==> config.mk <==
export PLATFORM = ihp-sg13g2
export DESIGN_NAME = sseg_scanner
export DESIGN_NICKNAME = d
export VERILOG_FILES = /design/src/rtl/sseg_pkg.sv /design/src/rtl/sseg_decode.sv /design/src/rtl/sseg_scanner.sv
export SDC_FILE = /design/constraint.sdc
export NUM_CORES = 1
export LEC_CHECK = 0
export ABC_AREA = 1
export BUFFER_PORTS_ARGS = -buffer_cell sg13g2_buf_2
export CAP_MARGIN = 15
export CORE_MARGIN = 22
export CORE_UTILIZATION = 45
export CTS_BUF_LIST = sg13g2_buf_4
export CTS_CLUSTER_DIAMETER = 150
export DETAILED_ROUTE_END_ITERATION = 7
export PLACE_DENSITY = 0.7
export SYNTH_ARGS = -nofsm -noshare
export SYNTH_HDL_FRONTEND = slang
export SYNTH_SLANG_ARGS = --single-unit
==> constraint.sdc <==
create_clock -name clk -period 3 [get_ports clk]
set_input_delay 0.6 -clock clk [delete_from_list [all_inputs] [get_ports clk]]
set_output_delay 0.6 -clock clk [all_outputs]
set_load 0.005 [all_outputs]
==> src/rtl/sseg_pkg.sv <==
// Shared types, decode table and helpers for the four-digit seven-segment scanner.
package sseg_pkg;

    typedef logic [1:0] anode_idx_t;
    typedef logic [6:0] seg_t;

    // One displayable frame: four hex nibbles plus a per-digit enable mask.
    typedef struct packed {
        logic [15:0] digits;
        logic [3:0]  mask;
    } frame_t;

    localparam seg_t SSEG_BLANK = 7'b1111111;

    // Active-low gfedcba patterns, entry n is the glyph for hex value n.
    localparam seg_t [15:0] SSEG_TABLE = {
        7'b0001110,  // F
        7'b0000110,  // E
        7'b0100001,  // d
        7'b1000110,  // C
        7'b0000011,  // b
        7'b0001000,  // A
        7'b0010000,  // 9
        7'b0000000,  // 8
        7'b1111000,  // 7
        7'b0000010,  // 6
        7'b0010010,  // 5
        7'b0011001,  // 4
        7'b0110000,  // 3
        7'b0100100,  // 2
        7'b1111001,  // 1
        7'b1000000   // 0
    };

    function automatic logic [3:0] frame_nibble(input logic [15:0] digits, input anode_idx_t idx);
        return digits[{idx, 2'b00} +: 4];
    endfunction

endpackage

==> src/rtl/sseg_decode.sv <==
// Hex nibble to active-low seven-segment pattern; purely combinational.
module sseg_decode
    import sseg_pkg::*;
(
    input  logic [3:0] nibble,
    output logic [6:0] seg
);

    assign seg = SSEG_TABLE[nibble];

endmodule

==> src/rtl/sseg_scanner.sv <==
// Four-digit multiplexed seven-segment scanner with a one-deep frame buffer;
// new frames take effect only at frame boundaries so a frame never tears.
module sseg_scanner
    import sseg_pkg::*;
#(
    parameter int unsigned CLK_HZ   = 100_000_000,
    parameter int unsigned DIGIT_HZ = 1_000
) (
    input  logic        clk,
    input  logic        rst_n,
    input  logic        load_valid,
    output logic        load_ready,
    input  logic [15:0] load_digits,
    input  logic [3:0]  load_en,
    output logic [6:0]  sseg,
    output logic [1:0]  anode_index,
    output logic        is_led_on,
    output logic        frame_tick
);

    localparam int unsigned TICKS = CLK_HZ / DIGIT_HZ;
    localparam int unsigned CNT_W = (TICKS < 2) ? 1 : $clog2(TICKS);
    localparam logic [CNT_W-1:0] PRESC_MAX = CNT_W'(TICKS - 1);

    generate
        if (TICKS < 2) begin : g_ticks_check
            $error("sseg_scanner: CLK_HZ/DIGIT_HZ must be at least 2");
        end
    endgenerate

    logic [CNT_W-1:0] presc_q, presc_d;
    anode_idx_t       anode_q, anode_d;
    frame_t           active_q, active_d;
    frame_t           pending_q, pending_d;
    logic             pending_full_q, pending_full_d;
    logic             load_ready_q, load_ready_d;
    logic             frame_tick_q, frame_tick_d;
    seg_t             sseg_q, sseg_d;
    logic             led_q, led_d;

    logic             step;
    logic             boundary;
    logic             transfer;
    logic [3:0]       cur_nibble;
    seg_t             cur_seg;

    always_comb begin : p_scan_next
        step         = (presc_q == PRESC_MAX);
        boundary     = step && (anode_q == 2'd0);
        presc_d      = step ? '0 : presc_q + CNT_W'(1);
        anode_d      = step ? anode_q - 2'd1 : anode_q;
        frame_tick_d = boundary;
    end

    always_comb begin : p_frame_next
        // NOTE: every signal written here gets a default first, so no path can infer a latch.
        active_d       = active_q;
        pending_d      = pending_q;
        pending_full_d = pending_full_q;
        transfer       = load_valid && load_ready_q;

        if (boundary && pending_full_q) begin
            active_d       = pending_q;
            pending_full_d = 1'b0;
        end

        // Only reachable with pending empty, so it never races the promotion above.
        if (transfer) begin
            pending_d      = '{digits: load_digits, mask: load_en};
            pending_full_d = 1'b1;
        end

        load_ready_d = !pending_full_d;
    end

    // Look ahead to the next digit and next active frame so a freshly promoted
    // frame is visible on digit 3 in the very cycle after the boundary.
    assign cur_nibble = frame_nibble(active_d.digits, anode_d);

    sseg_decode u_decode (
        .nibble (cur_nibble),
        .seg    (cur_seg)
    );

    always_comb begin : p_out_next
        led_d  = active_d.mask[anode_d];
        sseg_d = led_d ? cur_seg : SSEG_BLANK;
    end

    // NOTE: non-blocking assignments only, so every flop samples pre-edge values.
    always_ff @(posedge clk) begin : p_regs
        if (!rst_n) begin
            // NOTE: frame data is cleared too, so reset discards both shown and queued frames.
            presc_q        <= '0;
            anode_q        <= 2'd3;
            active_q       <= '0;
            pending_q      <= '0;
            pending_full_q <= 1'b0;
            load_ready_q   <= 1'b0;
            frame_tick_q   <= 1'b0;
            sseg_q         <= SSEG_BLANK;
            led_q          <= 1'b0;
        end else begin
            presc_q        <= presc_d;
            anode_q        <= anode_d;
            active_q       <= active_d;
            pending_q      <= pending_d;
            pending_full_q <= pending_full_d;
            load_ready_q   <= load_ready_d;
            frame_tick_q   <= frame_tick_d;
            sseg_q         <= sseg_d;
            led_q          <= led_d;
        end
    end

    assign load_ready  = load_ready_q;
    assign anode_index = anode_q;
    assign sseg        = sseg_q;
    assign is_led_on   = led_q;
    assign frame_tick  = frame_tick_q;

endmodule

==> impl_metrics.json, run 1 <==
{
  "status": "finished with violations",
  "violations": "fanout limit",
  "port_buffers": 34,
  "grt_pass1_vias": 3094,
  "via_count": 2882,
  "firstDrtPassIters": 4,
  "slew_headroom": 0.8903,
  "die_h_um": 162.6,
  "syn-instance-count": 418,
  "drt_first_iter_violations": 160,
  "place.detailed.hpwl_mm": 8.387,
  "clock_skew_ns": 0.007428,
  "root_buffer": "buf_4",
  "place_ws_ns": 0.9051,
  "syn2layout_area_growth_pct": 18.26,
  "worstReg2RegStart": "presc_q[0]",
  "floorplan.die_area_mm2": 0.02644,
  "worstSetupEndpointType": "flop",
  "n_tap_cell": 0,
  "critPathKind": "flop to flop",
  "drt_wl_total_mm": 10.51,
  "ant_nets": 0,
  "routedLengthmetal2_mm": 5.691,
  "grt_start_max_net_pins": 17,
  "regToRegEndpoint": "sseg[0]",
  "die_w_um": 162.6,
  "yosysWarningCount": 1,
  "final_nets": 571,
  "remaining_drc_errors": 0,
  "layout.area.seq_mm2": 0.003429,
  "clk-insertion-delay-late_ns": 0.29,
  "final_cell_count_no_fill": 556,
  "grt_first_pass_wirelength_mm": 17.69,
  "grt_resource_usage_total": 0.05877,
  "gp_routability_congestion": 0.5244,
  "report.final.slew_viol_count": 0,
  "final.period_utilization": 0.7049,
  "tns_ns": 0,
  "crit_path_top_delay_cell": "dfrbpq_1",
  "rsz0062_at_grt": "false",
  "arrival_time_of_the_worst_setup_path_ns": 2.28,
  "r2r.worst_path.cells": 20,
  "post-route-min-period_ns": 2.115,
  "min_path_type": "flop to flop",
  "diodes": 0,
  "core_mm2": 0.01384,
  "worst-r2r-setup-slack_ns": 0.89,
  "achievable-frequency_mhz": 472.9,
  "row_count": 31,
  "clock_path_buffers": 2,
  "worst_path_dominant_cell_family": "simple AND/OR/NAND/NOR gates",
  "critical_path.cell_chain": "nand2_2, nor2_1, nand2_1, nor2_1, nand2_1, nor3_2, nand2_1, buf_1, inv_1, nand2_1, nand2_1, nand2_1, nand3_1, nand2_2, buf_1, inv_2, nand2_1, nor2_1, nor2b_1, nand2_1",
  "average_detailed_routed_wire_length_per_instance_um": 18.91,
  "cp_common_cell": "nand2_1",
  "worst_ir_drop_vdd_mv": 1.811,
  "cts_resized": 0,
  "yosysSeqAreaShare": 0.5417,
  "cap_violations": 0,
  "numCtsBuffers": 17,
  "tritoncts": "done",
  "globalRoute.totalOverflow": 0,
  "timing_hold_violations_final": 0,
  "postCtsSetupRepairBufs": 0,
  "hold_fix_buffers_cts": 0,
  "setup_violations": 0,
  "drive_gt1_frac": 0.1421,
  "boundaryPins": 35,
  "clk_transition_reported_paths_ns": 0.04,
  "timing.critical_path.required_ns": 3.17,
  "floorplan.initialDensity": 0.4575,
  "n_fill_cell": 820,
  "hold_depth": 1,
  "dr_wl_metal4_um": 99,
  "min_to": "presc_q[0]",
  "hp-start": "presc_q[0]",
  "tritoncts_num_sinks": 70,
  "multi_input_comb_area_mm2": 0.002495,
  "fin_ws_ns": 0.8852,
  "post_place_cells": 529,
  "element_type_at_the_critical_path_start": "flop",
  "drv_fanout": 1,
  "cts_htree_levels": 4,
  "routed_via_density": 5.183,
  "worst-path-buf-inv": 4,
  "grt_antenna_before_repair": 0,
  "path_max_fanout": 7,
  "critPathMaxStageDelay_ns": 0.21,
  "dr_wl_metal3_mm": 4.723,
  "postSynthRegisterBits": 70,
  "ys_types": 29,
  "power.leakage_nw": 416.2,
  "max_slew.worst_pin.slew_ns": 0.2750,
  "post_synth_instance_area_mm2": 0.006330,
  "power_density_mw_per_mm2": 236.6,
  "avgSynthCellArea_um2": 15.14
}
-- cell type report --
class | count | share of cell area
Sequential cell | 70 | 0.4581
Multi-Input combinational cell | 283 | 0.3333
Tie cell | 70 | 0.06786
Timing Repair Buffer | 56 | 0.06253
Inverter | 50 | 0.03805
Clock buffer | 17 | 0.03296
Clock inverter | 10 | 0.007271
-- synth_stat cells (all sizes together) --
master  count  area, µm²
a21o        1      12.70
a21oi      30      277.6
a22oi       1      10.85
and2        3      27.22
and3       10      127.0
buf        14      114.3
dfrbpq     70       3429
inv        50      284.9
nand2      93      718.5
nand2b     11      105.2
nand3      36      326.6
nand4       6      65.32
nor2       40      304.8
nor2b       3      34.47
nor3       24      239.5
nor4        1      10.89
o21ai      21      190.5
tiehi       1      7.258
xnor2       3      43.55
-- worst register-to-register path, stage by stage (launching register included) --
cell      delay, ns
dfrbpq_1       0.21
nand2_2        0.08
nor2_1         0.12
nand2_1        0.08
nor2_1         0.07
nand2_1        0.10
nor3_2         0.10
nand2_1        0.18
buf_1          0.18
inv_1          0.14
nand2_1        0.10
nand2_1        0.05
nand2_1        0.05
nand3_1        0.06
nand2_2        0.08
buf_1          0.15
inv_2          0.07
nand2_1        0.07
nor2_1         0.06
nor2b_1        0.04
nand2_1        0.03
-- worst max-delay path by stage --
| stage | cells past startpoint | slack [ns] | start | end |
|---|---|---|---|---|
| detailed placement | 20 | 0.91 | presc_q[0] | sseg[0] |
| finish | 20 | 0.89 | presc_q[0] | sseg[0] |
| global route | 20 | 0.64 | presc_q[0] | sseg[0] |
| CTS | 20 | 0.88 | presc_q[0] | sseg[0] |
| global placement | 20 | 0.93 | presc_q[0] | sseg[0] |
| floorplan | 15 | 1.45 | presc_q[0] | sseg[5] |
-- report_power, final --
part           switching [W]  internal (W)
combinational      0.0000385     0.0000189
clock               0.000221      0.000216
sequential        0.00000653       0.00127
total               0.000266       0.00150
-- cells in the final DEF (no fill, tap or decap), drive strengths merged --
| cell | instances |
|---|---|
| a21oi | 30 |
| nor2 | 40 |
| buf | 73 |
| tiehi | 70 |
| nand3 | 36 |
| nand2 | 93 |
| dfrbpq | 70 |
| and3 | 10 |
| a21o | 1 |
| nor4 | 1 |
| nand4 | 6 |
| xnor2 | 3 |
| nand2b | 11 |
| nor3 | 24 |
| and2 | 3 |
| o21ai | 21 |
| nor2b | 3 |
| inv | 60 |
| a22oi | 1 |
-- layer usage --
| metal | global-route usage | vias to the layer above | part of all wire |
|---|---|---|---|
| Metal2 | 0.1454 | 1247 | 0.54 |
| Metal1 | - | 1603 | - |
| Metal3 | 0.09552 | 32 | 0.45 |
| Metal5 | 0 | - | 0 |
| Metal4 | 0 | 0 | 0.0094 |
-- per-stage QoR --
step | hold slack [ns] | cell area [µm²] | total power, W | utilization
floorplan | 0.2590 | 6831 | 0.001325 | -
global route | 0.3016 | 7486 | 0.001832 | 0.5410
global placement | 0.2701 | 7185 | 0.001346 | 0.5193
CTS | 0.2952 | 7486 | 0.001787 | 0.5410
finish | 0.2907 | 7486 | 0.001771 | 0.5410
detailed placement | 0.2829 | 7185 | 0.001348 | 0.5193
-- cell families after synthesis --
| group | share of synthesized area |
|---|---|
| AOI/OAI and AO/OA | 0.07767 |
| xor gates and xnor gates | 0.006879 |
| buffers and inverters | 0.06306 |
| DFF | 0.5417 |
| other | 0.001146 |
| and+or+nand+nor | 0.3095 |
-- state kept, by name, summed over array words and instances, names as in the netlist --
name,count
frame_tick,1
active_q,20
is_led_on,1
pending_q,20
sseg,7
load_ready,1
pending_full_q,1
presc_q,17
anode_index,2
(Power assumes the default switching activity.)
==> run 2, diff against run 1 <==
Clock period 3 ns to 1.97 ns, I/O delays scaled along.
==> impl_metrics.json, run 2 (synthesized netlist as in run 1, its figures left out) <==
{
  "via_count": 2996,
  "die_w_um": 162.6,
  "n_tap_cell": 0,
  "core_mm2": 0.01384,
  "clock_path_buffers": 2,
  "die_h_um": 162.6,
  "row_count": 31,
  "syn2layout_area_growth_pct": 20.06,
  "final.period_utilization": 0.9073,
  "achievable-frequency_mhz": 559.5,
  "worst_ir_drop_vdd_mv": 2.753,
  "tritoncts_num_sinks": 70,
  "violations": "fanout limit",
  "timing_hold_violations_final": 0,
  "status": "finished with violations",
  "floorplan.die_area_mm2": 0.02644,
  "numCtsBuffers": 17,
  "final_nets": 582,
  "drt_wl_total_mm": 10.68,
  "critPathKind": "flop to flop",
  "clk_transition_reported_paths_ns": 0.04,
  "switching_share": 0.1473,
  "clock_skew_ns": 0.006331,
  "fin_area_mm2": 0.007601,
  "firstDrtPassIters": 4,
  "power.leakage_nw": 409.1,
  "layout_common_cells": "79 x nand2_1, 70 x dfrbpq_1, 70 x tiehi, 54 x inv_1, 37 x buf_2",
  "seq_power_share": 0.723,
  "boundaryPins": 35,
  "post_place_cells": 534,
  "hold_slack_ns": 0.2873,
  "cap_violations": 0,
  "floorplan.initialDensity": 0.4575,
  "dpl_cell_area_mm2": 0.007223,
  "routed_via_density": 5.284,
  "globalRoute.totalOverflow": 0,
  "ant_nets": 0,
  "arrival_time_of_the_worst_setup_path_ns": 1.95,
  "report.final.slew_viol_count": 0,
  "grt_antenna_before_repair": 0,
  "diodes": 0,
  "grt_resource_usage_total": 0.05828,
  "power_density_mw_per_mm2": 353.8,
  "place.detailed.hpwl_mm": 8.504,
  "grt_pass1_vias": 3094,
  "post-route-min-period_ns": 1.787,
  "drive_gt1_frac": 0.1534,
  "grt_first_pass_wirelength_mm": 17.60,
  "n_fill_cell": 823,
  "hp-start": "presc_q[0]",
  "combinationalPowerShare": 0.033,
  "element_type_at_the_critical_path_start": "flop",
  "gp_routability_congestion": 0.5244,
  "average_detailed_routed_wire_length_per_instance_um": 18.83,
  "port_buffers": 34,
  "remaining_drc_errors": 0,
  "p_switching_w": 0.0003962,
  "root_buffer": "buf_4",
  "tritoncts": "done",
  "critical_path.startpoint": "presc_q[0]",
  "max_slew.worst_pin.slew_ns": 0.2518,
  "clk-insertion-delay-late_ns": 0.28,
  "path_max_fanout": 5,
  "power.clock.fraction": 0.244,
  "totalPowerFinal_w": 0.002689,
  "grt_start_max_net_pins": 17,
  "setup_violations": 0,
  "hold_fix_buffers_cts": 0,
  "final_cell_count_no_fill": 567,
  "reg.largest.list": "active_q (20), pending_q (20), presc_q (17)",
  "cts_htree_levels": 4,
  "power_report.internal_total_w": 0.002292,
  "tns_ns": 0,
  "timing.critical_path.required_ns": 2.13,
  "worstReg2RegStart": "presc_q[0]",
  "drt_first_iter_violations": 185,
  "layout_commonest_cell": "nand2_1",
  "drv_fanout": 1,
  "min_path_type": "flop to flop",
  "slew_headroom": 0.8996,
  "worstSetupEndpointType": "flop"
}
## run 2: cell count changes in the layout (fill, tap and decap cells not counted)
cell,delta
buf_1,+7
buf_2,+3
buf_8,+1
inv_1,-1
inv_2,+1
nand2_1,-2
nand2_2,+2
nor2_1,-1
nor2_2,+1
## run 2: worst paths after layout
kind | end | slack (ns) | depth (start not counted)
hold reg to reg | presc_q[0] | 0.29 | 1
setup reg to reg | sseg[6] | 0.18 | 16
hold / removal | presc_q[0] | 0.29 | 1
setup / recovery | sseg[6] | 0.18 | 16
## run 2: layer usage
metal | wire length [µm] | global-route usage | share of wire | vias to the layer above
Metal5 | 0 | 0 | 0 | -
Metal4 | 299 | 0 | 0.028 | 0
Metal3 | 4908 | 0.09353 | 0.46 | 60
Metal2 | 5468 | 0.1457 | 0.51 | 1305
Metal1 | - | - | - | 1631
## run 2: stage by stage
step	utilization	setup WS, ns
global route	0.5493	-0.01643
global placement	0.5220	0.1154
detailed placement	0.5220	0.09863
CTS	0.5438	0.08453
finish	0.5493	0.1826
floorplan	-	0.4213
## run 2: timing repair
item | in CTS | in global routing
setup endpoints to repair | 0 | 9
setup buffers | 0 | 6
gates resized for setup | 0 | 6
## run 2: layout make-up
| class | count | area (µm²) | share of cell area |
|---|---|---|---|
| tie | 70 | 508.0 | 0.06684 |
| inverter | 50 | 286.7 | 0.03772 |
| sequential | 70 | 3429 | 0.4512 |
| timing repair buffer | 67 | 569.7 | 0.07496 |
| multi-input combinational | 283 | 2506 | 0.3297 |
| clock inverter | 10 | 54.43 | 0.007162 |
| clock buffer | 17 | 246.8 | 0.03247 |
## run 2: power by group through the flow
stage | Clock (W) | Combinational (W) | Sequential [W]
3_5_place_dp | 0 | 0.0000877 | 0.00197
4_1_cts | 0.000683 | 0.0000879 | 0.00194
5_1_grt | 0.000741 | 0.000104 | 0.00194
6_report | 0.000656 | 0.0000895 | 0.00194
2_1_floorplan | 0 | 0.0000542 | 0.00196
3_3_place_gp | 0 | 0.0000851 | 0.00197
## run 2: worst max-delay path, cell delays in order (launching register included)
cell	delay, ns
dfrbpq_1	0.21
nand2_2	0.08
nor3_2	0.15
nand2_2	0.10
nor2_2	0.08
nand4_1	0.13
buf_1	0.13
buf_1	0.12
nand2b_1	0.07
nand3_1	0.12
nand2_1	0.06
nand2_1	0.06
nand2_2	0.06
nand2_2	0.08
nor3_1	0.12
nor2_1	0.06
nand2_1	0.04
